### config.mk
export PLATFORM = ihp-sg13g2
export DESIGN_NAME = serial_link_credit_vc_sync
export DESIGN_NICKNAME = d
export VERILOG_FILES = /design/src/rtl/serial_link_pkg.sv /design/src/rtl/serial_link_vc_credit_counter.sv /design/src/rtl/serial_link_credit_vc_sync.sv
export SDC_FILE = /design/constraint.sdc
export NUM_CORES = 1
export LEC_CHECK = 0
export BUFFER_PORTS_ARGS = -buffer_cell sg13g2_buf_2
export CORE_MARGIN = 24
export CORE_UTILIZATION = 45
export DETAILED_ROUTE_END_ITERATION = 10
export PLACE_DENSITY = 0.73
export SLEW_MARGIN = 20
export SYNTH_ARGS = -nofsm -noshare
export SYNTH_HDL_FRONTEND = slang
export SYNTH_SLANG_ARGS = --single-unit
### constraint.sdc
create_clock -name clk_i -period 2.4 [get_ports clk_i]
set_clock_uncertainty 0.05 [all_clocks]
set_input_delay 0.12 -clock clk_i [delete_from_list [all_inputs] [get_ports clk_i]]
set_output_delay 0.12 -clock clk_i [all_outputs]
set_load 0.01 [all_outputs]
### src/rtl/serial_link_pkg.sv
// Shared types and helpers for the serial link credit / virtual-channel logic.
// Header fields are sized for the largest supported configuration; the top
// narrows them to its own VcWidth / CreditWidth on the ports.
package serial_link_pkg;

    localparam int unsigned MaxVcWidth     = 8;
    localparam int unsigned MaxCreditWidth = 8;

    typedef logic [MaxVcWidth-1:0]     vc_idx_t;
    typedef logic [MaxCreditWidth-1:0] credit_t;

    // Header that travels alongside every flit payload.
    typedef struct packed {
        vc_idx_t vc;
        logic    credit_only;
        vc_idx_t credit_vc;
        credit_t credits;
    } flit_hdr_t;

    // Index width that stays at least one bit for a single channel.
    function automatic int unsigned idx_width(input int unsigned n);
        return (n > 1) ? unsigned'($clog2(n)) : 1;
    endfunction

    // A force-send threshold must be reachable and non-zero.
    function automatic logic thresh_ok(input int unsigned thresh, input int unsigned num_credits);
        return (thresh > 0) && (thresh <= num_credits);
    endfunction

endpackage

### src/rtl/serial_link_vc_credit_counter.sv
// One virtual channel's credit state: avail = remote buffer space we may use,
// pend = local buffer entries freed but not yet reported to the remote side.
// All events of a cycle are folded into a single update of each counter.
module serial_link_vc_credit_counter
    import serial_link_pkg::*;
#(
    parameter int unsigned NumCredits  = 8,
    parameter int unsigned CreditWidth = $clog2(NumCredits + 1)
) (
    input  logic                   clk_i,
    input  logic                   rst_ni,
    input  logic                   data_load_i,
    input  logic                   rx_credit_i,
    input  logic [CreditWidth-1:0] rx_credits_i,
    input  logic                   take_i,
    input  logic [CreditWidth-1:0] take_credits_i,
    input  logic                   consume_i,
    output logic [CreditWidth-1:0] avail_o,
    output logic [CreditWidth-1:0] pend_o
);

    logic [CreditWidth-1:0] avail_q, avail_d;
    logic [CreditWidth-1:0] pend_q, pend_d;

    // Combine data use, returned credits, credit snapshot and consumption.
    always_comb begin
        avail_d = avail_q - CreditWidth'(data_load_i);
        if (rx_credit_i) begin
            avail_d = avail_d + rx_credits_i;
        end
        pend_d = pend_q + CreditWidth'(consume_i);
        if (take_i) begin
            pend_d = pend_d - take_credits_i;
        end
    end

    // Counter registers; remote buffer starts full-empty (all credits ours).
    always_ff @(posedge clk_i or negedge rst_ni) begin
        if (!rst_ni) begin
            avail_q <= CreditWidth'(NumCredits);
            pend_q  <= '0;
        end else begin
            avail_q <= avail_d;
            pend_q  <= pend_d;
        end
    end

    assign avail_o = avail_q;
    assign pend_o  = pend_q;

endmodule

### src/rtl/serial_link_credit_vc_sync.sv
// Multi-VC credit flow control on the serial link transmit path.
// Round-robin arbitration of per-VC streams onto one registered flit output;
// every flit piggybacks the largest pending credit count of any VC.
// Optional feature macro: SERIAL_LINK_CREDIT_FORCE_SEND_EN enables credit-only
// flits once pending credits reach ForceSendThresh.
//
// Handshakes: a transfer happens on a clock edge where valid and ready are both
// high; link_* holds every field stable while link_valid_o is high and
// link_ready_i is low, and vc_ready_o is only raised for a VC whose valid is high.
module serial_link_credit_vc_sync
    import serial_link_pkg::*;
#(
    parameter int unsigned NumVc           = 2,
    parameter int unsigned NumCredits      = 8,
    parameter int unsigned ForceSendThresh = NumCredits - 2,
    parameter int unsigned DataWidth       = 32,
    parameter int unsigned CreditWidth     = $clog2(NumCredits + 1),
    parameter int unsigned VcWidth         = idx_width(NumVc)
) (
    input  logic                            clk_i,
    input  logic                            rst_ni,
    input  logic [NumVc-1:0]                vc_valid_i,
    output logic [NumVc-1:0]                vc_ready_o,
    input  logic [NumVc-1:0][DataWidth-1:0] vc_data_i,
    output logic                            link_valid_o,
    input  logic                            link_ready_i,
    output logic [DataWidth-1:0]            link_data_o,
    output logic [VcWidth-1:0]              link_vc_o,
    output logic                            link_credit_only_o,
    output logic [VcWidth-1:0]              link_credit_vc_o,
    output logic [CreditWidth-1:0]          link_credits_o,
    input  logic                            rx_credit_valid_i,
    input  logic [VcWidth-1:0]              rx_credit_vc_i,
    input  logic [CreditWidth-1:0]          rx_credits_i,
    input  logic [NumVc-1:0]                rx_consume_i
);

    logic [NumVc-1:0][CreditWidth-1:0] avail;
    logic [NumVc-1:0][CreditWidth-1:0] pend;
    logic [NumVc-1:0][CreditWidth:0]   eff_avail;
    logic [NumVc-1:0]                  eligible;

    logic [VcWidth-1:0]     sel_vc;
    logic [CreditWidth-1:0] sel_credits;
    logic                   any_elig;
    logic [VcWidth-1:0]     grant_vc;
    logic [DataWidth-1:0]   grant_data;
    logic [VcWidth-1:0]     rr_q;

    logic                 load_en;
    logic                 data_load;
    logic                 credit_load;
    logic                 any_load;
    logic                 valid_q;
    logic [DataWidth-1:0] data_q;
    flit_hdr_t            hdr_q;

    // Pick the VC owed the most credits; ties go to the lowest index.
    always_comb begin
        sel_vc      = '0;
        sel_credits = pend[0];
        for (int unsigned v = 1; v < NumVc; v++) begin
            if (pend[v] > sel_credits) begin
                sel_vc      = VcWidth'(v);
                sel_credits = pend[v];
            end
        end
    end

    // Eligibility sees this cycle's returned credits so an empty VC can be
    // granted in the same cycle its credits come back. The last credit is
    // only spent on a flit that returns credits, so neither side can starve.
    always_comb begin
        for (int unsigned v = 0; v < NumVc; v++) begin
            eff_avail[v] = {1'b0, avail[v]};
            if (rx_credit_valid_i && (rx_credit_vc_i == VcWidth'(v))) begin
                eff_avail[v] = eff_avail[v] + {1'b0, rx_credits_i};
            end
            eligible[v] = vc_valid_i[v] &&
                          ((eff_avail[v] > (CreditWidth + 1)'(1)) ||
                           ((eff_avail[v] == (CreditWidth + 1)'(1)) && (sel_credits != '0)));
        end
    end

    // Round-robin search starting at the priority pointer.
    always_comb begin
        int unsigned idx;
        any_elig = 1'b0;
        grant_vc = '0;
        for (int unsigned k = 0; k < NumVc; k++) begin
            idx = (32'(rr_q) + k) % NumVc;
            if (!any_elig && eligible[idx]) begin
                any_elig = 1'b1;
                grant_vc = VcWidth'(idx);
            end
        end
    end

    // Payload of the granted VC.
    always_comb begin
        grant_data = '0;
        for (int unsigned v = 0; v < NumVc; v++) begin
            if (grant_vc == VcWidth'(v)) begin
                grant_data = vc_data_i[v];
            end
        end
    end

    // The output register accepts a new flit when empty or being drained.
    assign load_en   = ~valid_q | link_ready_i;
    assign data_load = rst_ni & load_en & any_elig;
`ifdef SERIAL_LINK_CREDIT_FORCE_SEND_EN
    assign credit_load = rst_ni & load_en & ~any_elig &
                         (sel_credits >= CreditWidth'(ForceSendThresh));
`else
    assign credit_load = 1'b0;
`endif
    assign any_load = data_load | credit_load;

    // Accept strobe back to the granted VC queue.
    always_comb begin
        vc_ready_o = '0;
        for (int unsigned v = 0; v < NumVc; v++) begin
            vc_ready_o[v] = data_load && (grant_vc == VcWidth'(v));
        end
    end

    // Per-VC counter pairs.
    for (genvar v = 0; v < NumVc; v++) begin : g_vc
        serial_link_vc_credit_counter #(
            .NumCredits  (NumCredits),
            .CreditWidth (CreditWidth)
        ) u_cnt (
            .clk_i          (clk_i),
            .rst_ni         (rst_ni),
            .data_load_i    (data_load && (grant_vc == VcWidth'(v))),
            .rx_credit_i    (rx_credit_valid_i && (rx_credit_vc_i == VcWidth'(v))),
            .rx_credits_i   (rx_credits_i),
            .take_i         (any_load && (sel_vc == VcWidth'(v))),
            .take_credits_i (sel_credits),
            .consume_i      (rx_consume_i[v]),
            .avail_o        (avail[v]),
            .pend_o         (pend[v])
        );
    end

    // Flit output register and round-robin pointer.
    always_ff @(posedge clk_i or negedge rst_ni) begin
        if (!rst_ni) begin
            valid_q <= 1'b0;
            data_q  <= '0;
            hdr_q   <= '0;
            rr_q    <= '0;
        end else begin
            if (load_en) begin
                valid_q <= any_load;
            end
            if (any_load) begin
                data_q            <= data_load ? grant_data : '0;
                hdr_q.vc          <= data_load ? vc_idx_t'(grant_vc) : '0;
                hdr_q.credit_only <= credit_load;
                hdr_q.credit_vc   <= vc_idx_t'(sel_vc);
                hdr_q.credits     <= credit_t'(sel_credits);
            end
            if (data_load) begin
                rr_q <= (32'(grant_vc) == NumVc - 1) ? '0 : grant_vc + 1'b1;
            end
        end
    end

    assign link_valid_o     = valid_q;
    assign link_data_o      = data_q;
    assign link_vc_o        = hdr_q.vc[VcWidth-1:0];
    assign link_credit_vc_o = hdr_q.credit_vc[VcWidth-1:0];
    assign link_credits_o   = hdr_q.credits[CreditWidth-1:0];
`ifdef SERIAL_LINK_CREDIT_FORCE_SEND_EN
    assign link_credit_only_o = hdr_q.credit_only;
`else
    assign link_credit_only_o = 1'b0;
`endif

`ifndef SYNTHESIS
    a_thresh: assert property (@(posedge clk_i) thresh_ok(ForceSendThresh, NumCredits));

    for (genvar v = 0; v < NumVc; v++) begin : g_chk
        a_avail: assert property (@(posedge clk_i) disable iff (!rst_ni)
            32'(avail[v]) <= NumCredits);
        a_pend: assert property (@(posedge clk_i) disable iff (!rst_ni)
            32'(pend[v]) <= NumCredits);
    end

    a_stable: assert property (@(posedge clk_i) disable iff (!rst_ni)
        (valid_q && !link_ready_i) |=> (valid_q && $stable(data_q) && $stable(hdr_q)));

    a_onehot: assert property (@(posedge clk_i) disable iff (!rst_ni) $onehot0(vc_ready_o));
`endif

endmodule

== Word level (Yosys, flattened, before mapping) ==
Index checks and enable logic that the tools add are counted.
Word-level totals
  register bits after elaboration: 56
  bits of input ports: 77
  output and inout port bits: 42
  logic and storage cells: 69
Cells by class
  $add $sub $neg: 12
  $lt $le $gt $ge: 5
  eq/ne operators: 2
  multiplexer cells: 18
  bitwise gates (word level): 7
  reductions and logical operators: 15
Operator list (number)
  $mux W32: 1
  $mux W4: 5
  $logic_and A1 B1 Y1: 11
  $add A4 B4 Y5: 2
  $eq A5 B1 Y1 const B: 2
  $gt A5 B1 Y1 const B: 2
  $mux W1: 10
  $mux W5: 2
  $add A4 B1 Y4: 2
  $add A4 B4 Y4: 2
  $sub A4 B1 Y4: 2
  $sub A4 B4 Y4: 2
  $gt A4 B4 Y1: 1
  $lt A1 B2 Y1 const B: 2
  $not A1 Y1: 4
  $reduce_bool A4 Y1: 1
  $add A1 B1 Y1 const B: 2
  $and A1 B1 Y1: 2
  $logic_or A1 B1 Y1: 2
  $logic_not A1 Y1: 1
  $or A1 B1 Y1: 1

== Longest topological paths before layout ==
Gate-level depths: netlist (run 1).
  depth in word-level cells: 18
  gate-level depth with buffers: 13
  gate-level depth less buffers: 10

== By module ==
A second synthesis (run 1) with hierarchy kept.
Second synthesis, totals
  cells, all modules: 591
  area, all modules: 8402.8 um2
By module, submodules not included
  serial_link_credit_vc_sync: times used 1, cells an instance 355, area each 5325.8 um2, sequential area each 1959.6 um2
  serial_link_vc_credit_counter: times used 2, cells an instance 118, area each 1538.5 um2, sequential area each 391.9 um2

== Least setup slack after synthesis (run 1) ==
OpenSTA, ideal clock, no wires.
  path type: register to register
  start point: reg g_vc[0].u_cnt.pend_q[2]
  end point: reg g_vc[1].u_cnt.avail_q[3]
  setup time: 0.126 ns
  arrival: 1.567 ns
  required time: 2.224 ns
  slack: 0.657 ns
  cell stages (with the launch flop): 12
  path buffers: 2
  period minus slack after synthesis: 1.743 ns
  cell sequence: dfrbpq_1 > buf_16 > nor4_2 > nand4_1 > a221oi_1 > or2_1 > buf_8 > and3_2 > nor3_2 > a221oi_1 > nand3b_1 > xnor2_1
On the way
  longest elaborated chain between the ends: 17
  elaborated cells between the ends (all ways): 24
  classes of those cells: 2 x add/sub; 1 x order compare; 10 x mux; 1 x bitwise; 10 x reduce/logical
RTL lines
  start: declaration: line serial_link_vc_credit_counter.sv:23  | logic [CreditWidth-1:0] pend_q, pend_d;
  start signal: assignment: line serial_link_vc_credit_counter.sv:44  | pend_q <= pend_d;
  $gt A4 B4 Y1: line serial_link_credit_vc_sync.sv:63  | if (pend[v] > sel_credits) begin
  $mux W4 *: line serial_link_credit_vc_sync.sv:63
  $reduce_bool A4 Y1 *: line serial_link_credit_vc_sync.sv:81  | ((eff_avail[v] == (CreditWidth + 1)'(1)) && (sel_credits != '0)));
  $logic_and A1 B1 Y1: line serial_link_credit_vc_sync.sv:81
  $logic_or A1 B1 Y1: line serial_link_credit_vc_sync.sv:80  | ((eff_avail[v] > (CreditWidth + 1)'(1)) ||
  $logic_and A1 B1 Y1: line serial_link_credit_vc_sync.sv:79  | eligible[v] = vc_valid_i[v] &&
  $mux W1 (implied by the code) (2 in series): line serial_link_credit_vc_sync.sv:92  | if (!any_elig && eligible[idx]) begin
  $mux W1: line serial_link_credit_vc_sync.sv:92
  $logic_not A1 Y1: line serial_link_credit_vc_sync.sv:92
  $logic_and A1 B1 Y1: line serial_link_credit_vc_sync.sv:92
  $mux W1: line serial_link_credit_vc_sync.sv:92
  $and A1 B1 Y1: line serial_link_credit_vc_sync.sv:111  | assign data_load = rst_ni & load_en & any_elig;
  $logic_and A1 B1 Y1 *: line serial_link_credit_vc_sync.sv:136  | .data_load_i (data_load && (grant_vc == VcWidth'(v))),
  $sub A4 B1 Y4 *: line serial_link_vc_credit_counter.sv:27  | avail_d = avail_q - CreditWidth'(data_load_i);
  $add A4 B4 Y4: line serial_link_vc_credit_counter.sv:29  | avail_d = avail_d + rx_credits_i;
  $mux W4 *: line serial_link_vc_credit_counter.sv:28  | if (rx_credit_i) begin
  end signal: assignment: line serial_link_vc_credit_counter.sv:40  | avail_q <= CreditWidth'(NumCredits);
  end signal: assignment: line serial_link_vc_credit_counter.sv:43  | avail_q <= avail_d;
  end: declaration: line serial_link_vc_credit_counter.sv:22  | logic [CreditWidth-1:0] avail_q, avail_d;
Every way passes the cells marked *; elsewhere a longest branch is shown, timed or not. The select of a mux whose other input is x is not followed.
A chain may end at the register's enable or synchronous reset.

== Worst setup path after layout (run 1) ==
  start point: reg g_vc[0].u_cnt.pend_q[0]
  end point: out vc_ready_o[0]
On the way
  longest elaborated chain between the ends: 14
  elaborated cells between the ends (all ways): 22
  classes of those cells: 1 x order compare; 9 x mux; 2 x bitwise; 10 x reduce/logical
RTL lines
  $gt A4 B4 Y1: line serial_link_credit_vc_sync.sv:63
  $mux W4 *: line serial_link_credit_vc_sync.sv:63
  $reduce_bool A4 Y1 *: line serial_link_credit_vc_sync.sv:81
  $logic_and A1 B1 Y1: line serial_link_credit_vc_sync.sv:81
  $logic_or A1 B1 Y1: line serial_link_credit_vc_sync.sv:80
  $logic_and A1 B1 Y1: line serial_link_credit_vc_sync.sv:79
  $mux W1 (implied by the code) (2 in series): line serial_link_credit_vc_sync.sv:92
  $mux W1: line serial_link_credit_vc_sync.sv:92
  $logic_not A1 Y1: line serial_link_credit_vc_sync.sv:92
  $logic_and A1 B1 Y1: line serial_link_credit_vc_sync.sv:92
  $mux W1: line serial_link_credit_vc_sync.sv:92
  $and A1 B1 Y1 / $not A1 Y1 (equally long branches): line serial_link_credit_vc_sync.sv:111, serial_link_credit_vc_sync.sv:124
  $logic_and A1 B1 Y1 *: line serial_link_credit_vc_sync.sv:124  | vc_ready_o[v] = data_load && (grant_vc == VcWidth'(v));
  end: declaration: line serial_link_credit_vc_sync.sv:23  | output logic [NumVc-1:0] vc_ready_o,
Marks and branches as above.

==> flow_summary.yaml, run 1 <==
floorplan:
  dieArea_um2: 26300
  n_tap_cell: 0
  die_w_um: 162
  die_h_um: 162
  io-pin-count: 119
  core-area_um2: 12500
  rows: 29
  initial_core_util_pct: 47.0
logic_synthesis:
  ys_seq_area_share_pct: 46.9
  yosysWarnings: 1
  syn_nets: 454
  yosysMostFrequentCell: "dfrbpq_1"
  synth_flop_cell: "dfrbpq_1"
  yosysTopAreaCell: "dfrbpq_1"
  syn_area_um2: 5860
  ys_types: 37
  syn_inst: 377
  synth_top_area_share_pct: 46.9
  syn_area_per_cell_um2: 15.5
  synth.area.top_cells: "dfrbpq_1, o21ai_1, a22oi_1"
  netlist_top_cells_count: "dfrbpq_1, o21ai_1, inv_1, a22oi_1, nor2_1"
  synth-seq-cells: 56
final_layout:
  layout-drive-gt1-share_pct: 26.1
  diodes: 0
  nets: 600
  area_growth_pct: 22.4
route:
  vias: 3197
  vias_per_cell: 6.14
  postRouteAntennaNets: 0
  drt_pass1_iterations: 4
  drc_errors: 0
  wl_um: 14000
  drt_iter0_markers: 218
  wire_per_inst_um: 26.8
worst_hold_path:
  min_from: "vc_data_i[40]"
  min_path_type: "input port to flip-flop"
timing:
  finalHoldViolations: 0
  fin_crit_ps: 2220
  slew_headroom_pct: 87.6
  finalCritPeriodShare_pct: 92.5
  tns_ps: 0
  hold-worst-slack_ps: 15.6
  drv_fanout: 0
  rsz0062_at_grt: "no"
  setup_viol: 0
  fmax_ghz: 0.451
  tightest_slew_ps: 310
  drv_slew: 0
setup_path:
  reg2regPathDepth: 9
  crit_required_ps: 2230
  reg2reg_to: "link_data_o[17]$_DFFE_PN0P_"
  endpoint_kind: "output port"
  r2r-start: "g_vc[0].u_cnt.pend_o[0]$_DFF_PN0_"
  crit_type: "flip-flop to output port"
  endpoint: "vc_ready_o[0]"
  startpoint_type: "flip-flop"
  cp.arrival_ps: 2050
  worstPathMaxFanout: 8
  rrSetupSlack_ps: 280
  critPathLaunch: "g_vc[0].u_cnt.pend_o[0]$_DFF_PN0_"
pwr:
  p_leak_nw: 375
  peakVddDrop_v: 0.00507
  powerDensity_nw_per_um2: 507
global_route:
  grt.overflow.total: 0
  antenna_found_initial: 0
  grt_pass1_vias: 3304
  grt_max_degree: 9
  grtUsageTotal_pct: 7.14
  grt_pass1_wl_um: 21300
clock_tree:
  cts-buffers-inserted: 9
  clock-sinks: 56
  h-tree-depth: 3
  cts_tree: "done"
  cts_root_buffer: "buf_4"
  clk_path_buf_depth: 2
  cts.repair.resized: 0
  cts.clk_slew.worst_paths_ps: 50
  clk_latency_ps: 240
place:
  gp_congestion: 0.590
  portBuffers: 117
  hpwlAfterDp_um: 11600
run_status:
  status: "finished clean"
job:
  maxCapViolCount: 0
-- final cells by class --
class | instances | area [µm²]
clock buffer | 9 | 131
fill | 676 | 5300
inverter | 41 | 230
multi-input combinational | 253 | 2610
sequential | 56 | 2740
tie | 1 | 7.26
timing repair buffer | 161 | 1450
-- state kept, by name, indices dropped and copies added (netlist names) --
signal,flops
link_data_o,32
g_vc.u_cnt.avail_o,8
link_credit_vc_o,1
link_valid_o,1
g_vc.u_cnt.pend_o,8
link_vc_o,1
rr_q,1
link_credits_o,4
-- power by group --
part	switching [W]	internal, W	total, W
clock	0.000189	0.000139	0.000328
combinational	0.000662	0.000567	0.00123
sequential	0.000219	0.00186	0.00208
total	0.00107	0.00256	0.00363
-- repair_timing --
item                                    in CTS  in global routing
hold buffers                                 0                  8
setup buffers                                0                  1
endpoints found under the hold margin        0                  8
endpoints found under the setup margin       0                  1
-- stage by stage --
step	utilization, %	power, W	instances	setup WS, ps	cell area [µm²]
floorplan	-	0.00284	377	657	5860
global placement	55.3	0.00327	503	391	6900
detailed placement	55.3	0.00331	503	259	6900
CTS	56.4	0.00363	512	71.5	7030
global route	57.5	0.00385	521	37.9	7170
finish	57.5	0.00363	521	181	7170
-- cell usage in the layout (no fill, tap or decap), types with 4 or more instances in the layout --
master	synthesis	routed
dlygate4sd3_1	0	8
a21o_1	6	6
a22oi_1	36	36
nor2_1	28	28
dfrbpq_1	56	56
nand2_1	19	19
nand4_1	10	10
inv_1	39	39
a221oi_1	7	7
xor2_1	5	5
nand3_1	14	14
a21oi_1	20	20
nand2b_1	8	8
nor3_1	5	5
xnor2_1	16	16
buf_2	3	117
buf_1	18	36
nor2b_1	4	4
mux2_1	4	4
buf_4	3	9
o21ai_1	45	45
-- layer usage --
metal / vias up / global-route usage (%) / wire, µm
Metal1: 1648 / - / -
Metal2: 1460 / 15.1 / 6210
Metal3: 87 / 13.6 / 7430
Metal4: 2 / 0 / 317
Metal5: - / 0 / 5
-- worst min path at each step --
stage	end	slack, ps	cells past startpoint
3_3_place_gp	link_credits_o[3]$_DFFE_PN0P_	230	2
4_1_cts	link_data_o[13]$_DFFE_PN0P_	0.7	3
6_report	link_data_o[8]$_DFFE_PN0P_	20	3
2_1_floorplan	g_vc[0].u_cnt.pend_o[0]$_DFF_PN0_	150	1
5_1_grt	link_data_o[10]$_DFFE_PN0P_	1	3
3_5_place_dp	link_credits_o[3]$_DFFE_PN0P_	230	2
-- worst max-delay path: stages, from the launching register on --
cell      delay [ps]
dfrbpq_1         240
nor4_2           210
a22oi_1          110
or3_1            230
a221oi_1         220
buf_1            180
buf_1            180
buf_1            160
buf_1            160
buf_2            130
-- cells by family after synthesis --
group	after synthesis	share of synthesized area (%)
buf+inv	67	8.55
compound gates	115	20.0
other cells	1	0.124
simple gates	113	18.0
flops	56	46.9
mux	4	1.24
xor+xnor	21	5.21
(Power assumes the default switching activity.)
==> inputs of run 2 (changes only) <==
--- a/config.mk
+++ b/config.mk
@@ -6,6 +6,7 @@
 export NUM_CORES = 1
 export LEC_CHECK = 0
 export BUFFER_PORTS_ARGS = -buffer_cell sg13g2_buf_2
+export CORE_ASPECT_RATIO = 0.5
 export CORE_MARGIN = 24
 export CORE_UTILIZATION = 45
 export DETAILED_ROUTE_END_ITERATION = 10
==> flow_summary.yaml, run 2 (synthesis gave the netlist of run 1 again) <==
route:
  wire_per_inst_um: 26.9
  drt_iter0_markers: 107
  vias_per_cell: 5.97
  postRouteAntennaNets: 0
  drc_errors: 0
  vias: 3074
  drt_pass1_iterations: 4
  wl_um: 13900
final_layout:
  largest_reg_flops: 32
  final_common_cell: "buf_2"
  diodes: 0
  layout_common_cells: "buf_2, dfrbpq_1, o21ai_1"
  fin_cells: 515
  nets: 594
  postLayoutCellArea_um2: 7140
  final_util_pct: 58.5
  area_growth_pct: 21.8
  layout-drive-gt1-share_pct: 26.4
setup_path:
  endpoint_kind: "output port"
  critPathTopFamily: "buffers and inverters"
  cp.arrival_ps: 2010
  worstPathMaxFanout: 8
  critPathLaunch: "g_vc[0].u_cnt.pend_o[0]$_DFF_PN0_"
  path_common_cell: "buf_1"
  crit_slowest_cell: "a221oi_1"
  path_buf_inv: 4
  critPathMaxStageDelay_ps: 330
  crit_required_ps: 2230
  r2r-start: "g_vc[0].u_cnt.pend_o[0]$_DFF_PN0_"
  path_cells: "nor4_2 -> a22oi_1 -> or3_1 -> a221oi_1 -> buf_1 -> buf_1 -> buf_1 -> buf_2"
  startpoint_type: "flip-flop"
  crit_type: "flip-flop to output port"
timing:
  finalHoldViolations: 0
  setup_viol: 0
  tns_ps: 0
  tightest_slew_ps: 340
  fin_crit_ps: 2180
  fmax_ghz: 0.458
  drv_slew: 0
  finalCritPeriodShare_pct: 90.9
  rsz0062_at_grt: "no"
  drv_fanout: 0
  slew_headroom_pct: 86.4
pwr:
  peakVddDrop_v: 0.00930
  p_leak_nw: 353
  powerDensity_nw_per_um2: 529
global_route:
  grtUsageTotal_pct: 6.82
  grt_max_degree: 9
  grt_pass1_wl_um: 21100
  grt.overflow.total: 0
  antenna_found_initial: 0
  grt_pass1_vias: 3255
clock_tree:
  cts_tree: "done"
  cts_root_buffer: "buf_8"
  cts-buffers-inserted: 9
  cts.repair.resized: 0
  clk_latency_ps: 180
  clock-sinks: 56
  h-tree-depth: 3
  hold_buffers: 0
  post-cts-setup-buffers: 0
  cts.clk_slew.worst_paths_ps: 30
  clk_path_buf_depth: 2
floorplan:
  dieArea_um2: 26900
  initial_core_util_pct: 48.0
  rows: 20
  n_tap_cell: 0
  die_h_um: 129
  io-pin-count: 119
  die_w_um: 209
  core-area_um2: 12200
place:
  hpwlAfterDp_um: 11500
  gp_congestion: 0.548
  place_area_um2: 6920
  portBuffers: 117
  placedCellCount: 506
run_status:
  status: "finished clean"
worst_hold_path:
  min_path_type: "input port to flip-flop"
  min_from: "rx_consume_i[1]"
job:
  maxCapViolCount: 0
==> run 2: cell types whose count changed in the layout (fill, tap and decap cells not counted) <==
cell / before / now
buf_8: 0 / 9
buf_1: 36 / 38
buf_4: 9 / 0
dlygate4sd3_1: 8 / 0
==> run 2: through the flow <==
step           setup slack (ps)  hold slack (ps)  power (W)
5_1_grt                    12.0             57.0    0.00401
3_5_place_dp                326              235    0.00331
3_3_place_gp                401              230    0.00328
4_1_cts                     218             52.4    0.00381
2_1_floorplan               657              153    0.00284
6_report                    218             67.1    0.00377
==> run 2: cell type report <==
type                       instances  area, µm²
sequential                        56       2740
fill                             688       5060
tie                                1       7.26
inverter                          41        230
clock buffer                       9        212
multi-input combinational        253       2610
timing repair buffer             155       1340
==> run 2: path summary, 6_finish.rpt <==
kind                                                            to  slack (ps)  cells past startpoint
worst max-delay path                                 vc_ready_o[0]         220                      8
max in group asynchronous               link_data_o[4]$_DFFE_PN0P_        1000                      6
worst max register to register          link_data_o[2]$_DFFE_PN0P_         300                      9
worst min register to register       link_credits_o[3]$_DFFE_PN0P_         250                      2
min in group asynchronous       g_vc[1].u_cnt.avail_o[3]$_DFF_PN1_          90                      1
worst min-delay path             g_vc[1].u_cnt.pend_o[0]$_DFF_PN0_          70                      2
==> run 2: routing by layer <==
metal   up-vias  global-route usage (%)  wire length, µm
Metal1     1635                       -                -
Metal2     1377                    17.6             7700
Metal3       59                    10.6             5830
Metal4        3                       0              311
Metal5        -                       0               26
==> run 2: report_power, final <==
group | internal [W] | total [W] | switching (W)
sequential | 0.00186 | 0.00207 | 0.000206
combinational | 0.000562 | 0.00122 | 0.000656
clock | 0.000276 | 0.000489 | 0.000212
